[src/rtl/sa_array_sequencer.sv]
// Control sequencer for the output-stationary transposed-convolution systolic array:
// one tile runs as clear, skewed compute wavefront, row-by-row eject, then a done pulse.
module sa_array_sequencer #(
  parameter  int DIMENSION = 16,
  parameter  int CW        = 10,
  localparam int PES       = DIMENSION * DIMENSION,
  localparam int RW        = $clog2(DIMENSION)
) (
  input  logic             clk,
  input  logic             rst,
  input  logic             start,
  input  logic [CW-1:0]    num_steps,
  input  logic [DIMENSION-1:0] sel_cfg,
  input  logic             in_valid,
  input  logic             out_ready,
  output logic [PES-1:0]   en_in,
  output logic [PES-1:0]   en_psum,
  output logic [PES-1:0]   en_out,
  output logic [PES-1:0]   clear_psum,
  output logic [DIMENSION-1:0] ifmaps_sel,
  output logic [DIMENSION-1:0] output_eject_ctrl,
  output logic             in_ready,
  output logic             out_valid,
  output logic [RW-1:0]    out_row_idx,
  output logic             busy,
  output logic             done
);

  localparam int CW1 = CW + 1;

  typedef enum logic [2:0] {
    S_IDLE,
    S_CLEAR,
    S_COMPUTE,
    S_EJECT,
    S_DONE
  } state_t;

  state_t               state;
  state_t               state_n;
  logic [CW-1:0]        num_q;
  logic [DIMENSION-1:0] sel_q;
  logic [CW-1:0]        step_cnt;
  logic [RW-1:0]        beat_cnt;
  logic [CW-1:0]        last_step;
  logic [PES-1:0]       wave;

  // The last accepted step is the one where the far corner PE finishes its window.
  assign last_step = num_q + CW'(2 * (DIMENSION - 1) - 1);

  always_ff @(posedge clk or posedge rst) begin
    if (rst) begin
      state <= S_IDLE;
    end else begin
      state <= state_n;
    end
  end

  always_ff @(posedge clk or posedge rst) begin
    if (rst) begin
      num_q    <= '0;
      sel_q    <= '0;
      step_cnt <= '0;
      beat_cnt <= '0;
    end else begin
      case (state)
        S_IDLE: begin
          if (start) begin
            num_q    <= num_steps;
            sel_q    <= sel_cfg;
            step_cnt <= '0;
            beat_cnt <= '0;
          end
        end
        S_COMPUTE: if (in_valid) step_cnt <= step_cnt + CW'(1);
        S_EJECT:   if (out_ready) beat_cnt <= beat_cnt + RW'(1);
        default: ;
      endcase
    end
  end

  always_comb begin
    state_n = state;
    case (state)
      S_IDLE:    if (start) state_n = S_CLEAR;
      S_CLEAR:   state_n = (num_q != '0) ? S_COMPUTE : S_EJECT;
      S_COMPUTE: if (in_valid && step_cnt == last_step) state_n = S_EJECT;
      S_EJECT:   if (out_ready && beat_cnt == RW'(DIMENSION - 1)) state_n = S_DONE;
      S_DONE:    state_n = S_IDLE;
      default:   state_n = S_IDLE;
    endcase
  end

  // PE(i,j) is inside its MAC window while i+j <= step < i+j+num_steps.
  always_comb begin
    logic [CW:0] lo;
    lo   = '0;
    wave = '0;
    for (int i = 0; i < DIMENSION; i++) begin
      for (int j = 0; j < DIMENSION; j++) begin
        lo = CW1'(i + j);
        wave[i*DIMENSION+j] = ({1'b0, step_cnt} >= lo) &&
                              ({1'b0, step_cnt} < lo + {1'b0, num_q});
      end
    end
  end

  always_comb begin
    en_in             = '0;
    en_psum           = '0;
    en_out            = '0;
    clear_psum        = '0;
    ifmaps_sel        = '0;
    output_eject_ctrl = '0;
    in_ready          = 1'b0;
    out_valid         = 1'b0;
    out_row_idx       = '0;
    busy              = (state != S_IDLE);
    done              = 1'b0;
    case (state)
      S_CLEAR: clear_psum = '1;
      S_COMPUTE: begin
        in_ready   = 1'b1;
        ifmaps_sel = sel_q;
        if (in_valid) begin
          en_in   = wave;
          en_psum = wave;
        end
      end
      S_EJECT: begin
        output_eject_ctrl = '1;
        out_valid         = 1'b1;
        out_row_idx       = beat_cnt;
        if (out_ready) en_out = '1;
      end
      S_DONE: done = 1'b1;
      default: ;
    endcase
  end

endmodule

[config.mk]
export PLATFORM = asap7
export DESIGN_NAME = sa_array_sequencer
export DESIGN_NICKNAME = d
export VERILOG_FILES = /design/src/rtl/sa_array_sequencer.sv
export SDC_FILE = /design/constraint.sdc
export NUM_CORES = 1
export LEC_CHECK = 0
export BUFFER_PORTS_ARGS = -buffer_cell BUFx3_ASAP7_75t_R
export CAP_MARGIN = 20
export CORE_AREA = 0.8 0.8 36.9 37.1
export CORNER = BC
export CTS_CLUSTER_DIAMETER = 8
export DETAILED_ROUTE_END_ITERATION = 8
export DIE_AREA = 0 0 37.7 37.9
export PLACE_DENSITY_LB_ADDON = 0.15
export SKIP_LAST_GASP = 1
export SLEW_MARGIN = 20
export SYNTH_ARGS = -nofsm -noshare
export SYNTH_HDL_FRONTEND = slang
export SYNTH_SLANG_ARGS = --single-unit
[constraint.sdc]
# times in ps, capacitances in fF
create_clock -name clk -period 1026 [get_ports clk]
set_clock_uncertainty 5 [all_clocks]
set_input_delay 51.3 -clock clk [delete_from_list [all_inputs] [get_ports clk]]
set_output_delay 51.3 -clock clk [all_outputs]
set_load 3 [all_outputs]
==> out/qor.yml, run 1 <==
run_status:
  status: "finished, final reports clean"
routing:
  dr.first_iter.drc_count: 556
  dr_wl_m4_um: 1050
  wire_per_inst_um: 3.75
  wl_um: 10200
  dr_wl_m3_um: 4590
  via_per_inst: 7.65
  drc: 0
  drtPass1Iterations: 4
  vias: 20800
  postRouteAntennaNets: 0
  highest_layer: "M7"
  wirelength_m2_um: 3900
floorplanning:
  die_h_um: 37.9
  num_rows: 134
  die_w_um: 37.7
  initial_core_util_pct: 17.0
  io_pins: 1095
  coreArea_mm2: 0.00131
  dieArea_mm2: 0.00143
yosys:
  yosysWarningCount: 1
  ys_ff_latch: 43
  synth.avg_cell_area_um2: 0.0944
  netlist.area_leader.share_pct: 36.7
  synthTopCellsByArea: "BUFx2, AO21x1, DFFASRHQNx1, OA21x2, XNOR2x2"
  synthesis.instances: 2346
  netlist_top_cells_count: "BUFx2, AO21x1, OA21x2"
  synth.most_common_cell: "BUFx2"
  async_flop_share_pct: 100
  synth_cell_types: 50
  synth-seq-area-share_pct: 7.36
  synth_flop_cell: "DFFASRHQNx1"
  synth.cell_area_um2: 221
  synth_top_area_cell: "BUFx2"
critical_path:
  crit_path_max_fanout: 37
  cpMaxStageDelayCell: "AO21x1"
  critPathArrivalTime_ps: 499
  worst_setup_path_start_kind: "flip-flop"
  max_stage_delay_ps: 69
  crit_type: "flip-flop to primary output"
  end_kind: "primary output"
  crit_top_cell: "BUFx3"
  required_ps: 970
  crit_chain: "BUFx3, BUFx3, AO21x1, OR2x2, OA211x2, AND2x2, AO221x1, MAJx2, AO21x1, BUFx3"
finish:
  fin_cells: 2712
  nets: 2406
  diodes: 0
  syn2layout_area_growth_pct: 12.7
  layout-drive-gt1-share_pct: 67.2
  n_fill_cell: 5621
timing:
  rsz0062_at_grt: "no"
  drv_slew: 0
  fin_crit_ps: 556
  hold_violations: 0
  setup_viol: 0
  final.setup.tns_ps: 0
  post-route-period-util_pct: 54.2
  slew_headroom_pct: 30.1
  tightest_slew_ps: 224
  fmax_mhz: 1800
clock_tree:
  cts_hold_buf: 0
  clkTransAtPathRegs_ps: 17
  cts-resized-gates: 0
  clock_path_buffers: 2
  postCtsSetupBuffers: 0
  h-tree-depth: 2
  numCtsBuffers: 5
  cts.sinks: 43
  cts-root-buf: "BUFx8"
  clock_latency_ps: 40
  cts_tree: "done"
global_routing:
  grtUsageTotal_pct: 7.89
  grt_max_degree: 193
  grt_pass1_vias: 17800
  grt_pass1_wl_um: 13300
  grt-ovfl-total: 0
placed_design:
  gp_congestion: 0.596
  portBuffers: 1094
  dp.cells: 2702
  place.detailed.hpwl_um: 7730
min_path:
  hold_path_class: "input pin to flip-flop"
power:
  p_leak_nw: 197
  power_density_mw_per_mm2: 13000
  worst_ir_drop_vdd_uv: 2350
run:
  maxCapViolCount: 0
## cells in the final DEF, fill, tap and decap left out, types with 14 or more instances in the layout
cell	n
OR4x1	14
INVx1	44
OR2x2	48
TIEHIx1	43
NOR2x1	71
MAJx2	33
BUFx3	1113
AND3x1	58
DFFASRHQNx1	43
OA21x2	128
OA211x2	46
NAND2x1	96
OAI21x1	26
OR3x1	45
AO221x1	38
AO32x1	23
AND2x2	75
XNOR2x2	76
AO22x1	15
OA22x2	19
AO21x1	203
AOI21x1	18
## area by class of cell
type                       count  area [um2]  area share [%]
inverter                      51        2.39           0.958
clock inverter                 2       0.175          0.0701
tie                           43        1.88           0.754
clock buffer                   6        1.11           0.444
tap                          336        9.80            3.93
multi-input combinational   1109         119            47.6
sequential                    43        16.3            6.53
timing repair buffer        1122        99.2            39.7
## flip-flops by register name, summed over array words and instances (netlist names)
signal and count:
state 3, sel_q 16, beat_cnt 4, num_q 10, step_cnt 10
## worst paths after layout
kind                                          from                       to  slack (ps)  cells after the start
max                        step_cnt[5]$_DFFE_PP0P_                en_in[56]         470                     10
min                                     sel_cfg[4]     sel_q[4]$_DFFE_PP0P_          18                      2
max reg2reg                   num_q[6]$_DFFE_PP0P_     state[0]$_DFFE_PP0P_         616                      9
min reg2reg                beat_cnt[3]$_DFFE_PP0P_  beat_cnt[3]$_DFFE_PP0P_          42                      1
max in group asynchronous                      rst     num_q[8]$_DFFE_PP0P_         951                      3
min in group asynchronous                      rst    sel_q[13]$_DFFE_PP0P_          38                      3
## logic make-up (layout without fill, tap and decap cells)
group / after synthesis / count (layout) / synth area share [%]
flops: 43 / 43 / 7.36
buf+inv: 1193 / 1181 / 39.0
simple gates: 435 / 435 / 17.7
fa+ha+maj: 33 / 33 / 1.96
xor+xnor: 82 / 82 / 5.95
compound gates: 559 / 559 / 28.0
other cells: 1 / 43 / 0.0198
## worst max-delay path: cells and delay by family (launching register included)
| kind | cells | cell delay [ps] |
|---|---|---|
| flip-flops | 1 | 40 |
| AO/OA/AOI/OAI | 4 | 181 |
| adder cells (fa/ha/maj) | 1 | 20 |
| AND/OR/NAND/NOR | 2 | 42 |
| buffers and inverters | 3 | 100 |
## routing by layer
metal	vias to the layer above	GRT usage, %
M7	-	0
M6	2	0
M5	4	2.90
M4	667	3.07
M3	2093	15.3
M2	11100	17.3
M1	6908	-
## through the flow
stage	util (%)	area [um2]	hold slack (ps)	power, mW	worst slack, ps
finish	19.1	250	18.2	3.25	470
CTS	19.1	249	17.1	3.27	478
floorplan	-	223	39.4	3.01	316
detailed placement	19.0	248	42.0	3.21	520
global route	19.1	250	16.2	3.35	449
global placement	18.9	247	41.7	3.25	529
## where the power goes
part / internal, mW / leakage (nW) / switching [mW]
combinational: 1.40 / 191 / 1.62
sequential: 0.100 / 5.03 / 0.0611
clock: 0.0300 / 1.12 / 0.0279
total: 1.53 / 197 / 1.71
Power figures use the tool's default switching activity.
==> run 2, diff against run 1 <==
--- a/config.mk
+++ b/config.mk
@@ -5,13 +5,14 @@
 export SDC_FILE = /design/constraint.sdc
 export NUM_CORES = 1
 export LEC_CHECK = 0
+export ABC_AREA = 1
 export BUFFER_PORTS_ARGS = -buffer_cell BUFx3_ASAP7_75t_R
 export CAP_MARGIN = 20
-export CORE_AREA = 0.8 0.8 36.9 37.1
+export CORE_AREA = 0.8 0.8 36.6 36.8
 export CORNER = BC
 export CTS_CLUSTER_DIAMETER = 8
 export DETAILED_ROUTE_END_ITERATION = 8
-export DIE_AREA = 0 0 37.7 37.9
+export DIE_AREA = 0 0 37.4 37.6
 export PLACE_DENSITY_LB_ADDON = 0.15
 export SKIP_LAST_GASP = 1
 export SLEW_MARGIN = 20
==> constraint.sdc (replaced) <==
# times in ps, capacitances in fF
create_clock -name clk -period 500 [get_ports clk]
set_clock_uncertainty 5 [all_clocks]
set_input_delay 25 -clock clk [delete_from_list [all_inputs] [get_ports clk]]
set_output_delay 25 -clock clk [all_outputs]
set_load 3 [all_outputs]
==> run 2 against run 1 <==
Cell area increased by 6.7%. Synthesized area increased by 4.2%. First-iteration DRC count decreased by 28%. Power increased by 60%. Cell count increased by 7.7%. Sequential cell count unchanged. Sequential power increased by 70%. Via count decreased by 4.7%. Non-clock buffer count increased by 55. Worst setup slack got worse by 410 ps. Clock power increased by 92%. Die area decreased by 1.6%. Critical path type unchanged.
==> out/qor.yml, run 2 <==
power:
  p_leak_nw: 211
  pwr-share-comb_pct: 92.6
  intPower_mw: 2.33
  p_sw_mw: 2.86
  worst_ir_drop_vdd_uv: 4540
  power_density_mw_per_mm2: 19500
  total_power_mw: 5.19
  clkPwrFrac_pct: 2.1
  switching_share_pct: 55.1
  seqPwrFrac_pct: 5.3
clock_tree:
  cts-root-buf: "BUFx8"
  clock_latency_ps: 39
  cts_tree: "done"
  postCtsSetupBuffers: 0
  cts.sinks: 43
  clkTransAtPathRegs_ps: 15
  h-tree-depth: 2
  numCtsBuffers: 5
  clock_path_buffers: 2
yosys:
  synth_top_area_cell: "BUFx2"
  synth-seq-area-share_pct: 7.06
  synthesis.instances: 2468
  synth_cell_types: 44
  yosysWarningCount: 1
  netlist.area_leader.share_pct: 34.5
  synth.avg_cell_area_um2: 0.0935
  ys_ff_latch: 43
  synth.cell_area_um2: 231
  async_flop_share_pct: 100
  synth_flop_cell: "DFFASRHQNx1"
  synthTopCellsByArea: "BUFx2, NAND2x1, XOR2x2, DFFASRHQNx1, NOR2x1"
  synth.most_common_cell: "BUFx2"
  netlist_top_cells_count: "BUFx2, NAND2x1, NOR2x1"
run:
  maxCapViolCount: 0
finish:
  nets: 2619
  n_fill_cell: 5899
  multi_input_area_um2: 127
  fin_cells: 2922
  diodes: 0
  fin_area_um2: 266
  reg_top3: "sel_q x16, num_q x10, step_cnt x10"
  largest_register_ffs: 16
  mostFrequentLayoutCells: "BUFx3, NAND2x1, NOR2x1, AO21x1, INVx1"
  syn2layout_area_growth_pct: 15.3
  ff_latch_area_um2: 16.3
  layout-drive-gt1-share_pct: 57.5
  mostFrequentLayoutCell: "BUFx3"
  regMostFlops: "sel_q"
routing:
  wire_per_inst_um: 3.12
  postRouteAntennaNets: 0
  drc: 0
  wirelength_m2_um: 3550
  drtPass1Iterations: 5
  vias: 19800
  wl_um: 9130
  via_per_inst: 6.77
  dr.first_iter.drc_count: 398
  dr_wl_m3_um: 4340
  dr_wl_m4_um: 819
critical_path:
  timing.rr.start: "num_q[1]$_DFFE_PP0P_"
  crit_type: "flip-flop to primary output"
  required_ps: 470
  reg2reg_depth: 10
  crit_path_max_fanout: 23
  timing.rr.end: "state[0]$_DFFE_PP0P_"
  worst_setup_path_start_kind: "flip-flop"
  startpoint: "num_q[1]$_DFFE_PP0P_"
  worst-r2r-setup-slack_ps: 174
  critPathArrivalTime_ps: 411
  end_kind: "primary output"
floorplanning:
  die_w_um: 37.4
  io_pins: 1095
  num_rows: 133
  coreArea_mm2: 0.00128
  die_h_um: 37.6
  initial_core_util_pct: 18.0
  dieArea_mm2: 0.00141
timing:
  hold_violations: 0
  final.setup.tns_ps: 0
  drv_slew: 0
  fin_crit_ps: 441
  fin_ws_ps: 59.4
  slew_headroom_pct: 41.3
  fmax_mhz: 2270
  rsz0062_at_grt: "no"
  tightest_slew_ps: 188
  post-route-period-util_pct: 88.1
  setup_viol: 0
global_routing:
  grt_pass1_vias: 18000
  grt_pass1_wl_um: 12200
  grt_max_degree: 90
  grtUsageTotal_pct: 7.26
  grt-ovfl-total: 0
run_status:
  status: "finished, final reports clean"
min_path:
  hold_path_class: "input pin to flip-flop"
  hold_path_startpoint: "sel_cfg[14]"
  hold_path_depth: 3
  worstHoldEndpoint: "sel_q[14]$_DFFE_PP0P_"
placed_design:
  dp.cells: 2903
  gp_congestion: 0.575
  portBuffers: 1094
  placement.cell_area_um2: 264
  pre_cts_ws_ps: 99.4
  place.detailed.hpwl_um: 7310
[run 2: cell count changes in the layout (fill, tap and decap cells not counted), sizes merged, moves of 34 or more]
cell,change
AO221,-34
OA211,-40
AO21,-59
NOR2,+92
OR2,-39
OR3,-44
BUF,+57
OA21,-70
OAI21,+59
INV,+89
XNOR2,-77
AOI21,+89
NAND2,+139
XOR2,+101
[run 2: kinds of logic after synthesis]
| group | after synthesis | synth area share, % |
|---|---|---|
| buffers and inverters | 1248 | 38.1 |
| xor gates and xnor gates | 106 | 7.38 |
| AOI/OAI and AO/OA | 478 | 22.9 |
| other | 1 | 0.0190 |
| DFF | 43 | 7.06 |
| adders and majority gates | 20 | 1.14 |
| and+or+nand+nor | 572 | 23.4 |
[run 2: power by group through the flow]
| stage | clock (mW) | combinational (mW) | sequential [mW] |
|---|---|---|---|
| 3_3_place_gp | 0 | 4.84 | 0.276 |
| 5_1_grt | 0.117 | 4.99 | 0.278 |
| 6_report | 0.111 | 4.81 | 0.275 |
| 3_5_place_dp | 0 | 4.82 | 0.276 |
| 2_1_floorplan | 0 | 4.30 | 0.225 |
| 4_1_cts | 0.113 | 4.82 | 0.274 |
[run 2: metrics by stage]
stage	hold slack [ps]	utilization, %
global route	0.549	20.7
CTS	0.188	20.7
detailed placement	33.6	20.5
finish	1.22	20.7
floorplan	31.2	-
global placement	34.4	20.5
[run 2: routing by layer]
layer	vias to the layer above	GRT usage, %
M1	7069	-
M2	10500	15.9
M3	1608	15.0
M4	566	2.51
M5	2	1.75
M6	0	0
M7	-	0
[run 2: final cells by class]
type | instances | share of cell area [%]
timing repair buffer | 1177 | 39.0
multi-input combinational | 1176 | 47.6
inverter | 142 | 2.43
tie | 43 | 0.707
sequential | 43 | 6.12
tap | 333 | 3.65
clock buffer | 8 | 0.471
[run 2: worst max path at each step]
stage	to	slack [ps]	depth (start not counted)
finish	en_in[178]	59	12
detailed placement	en_psum[99]	99	11
global placement	en_psum[9]	100	11
CTS	en_psum[9]	55	11
floorplan	en_out[100]	84	5
global route	en_in[178]	43	12
[run 2: what timing repair did]
item                      in CTS  in global routing
gates resized for setup        0                  0
hold endpoints to repair       8                  0
hold buffers                   8                  0
[run 2: worst max-delay path, stage by stage, from the launching register on]
cell	delay [ps]
DFFASRHQNx1	90
NOR2x2	50
NOR2x2	26
INVx1	22
NAND2x2	20
XOR2x2	25
NAND2x1	14
AOI21x1	10
AOI21x1	11
OAI21x1	9
AOI21x1	22
BUFx3	34
BUFx3	22
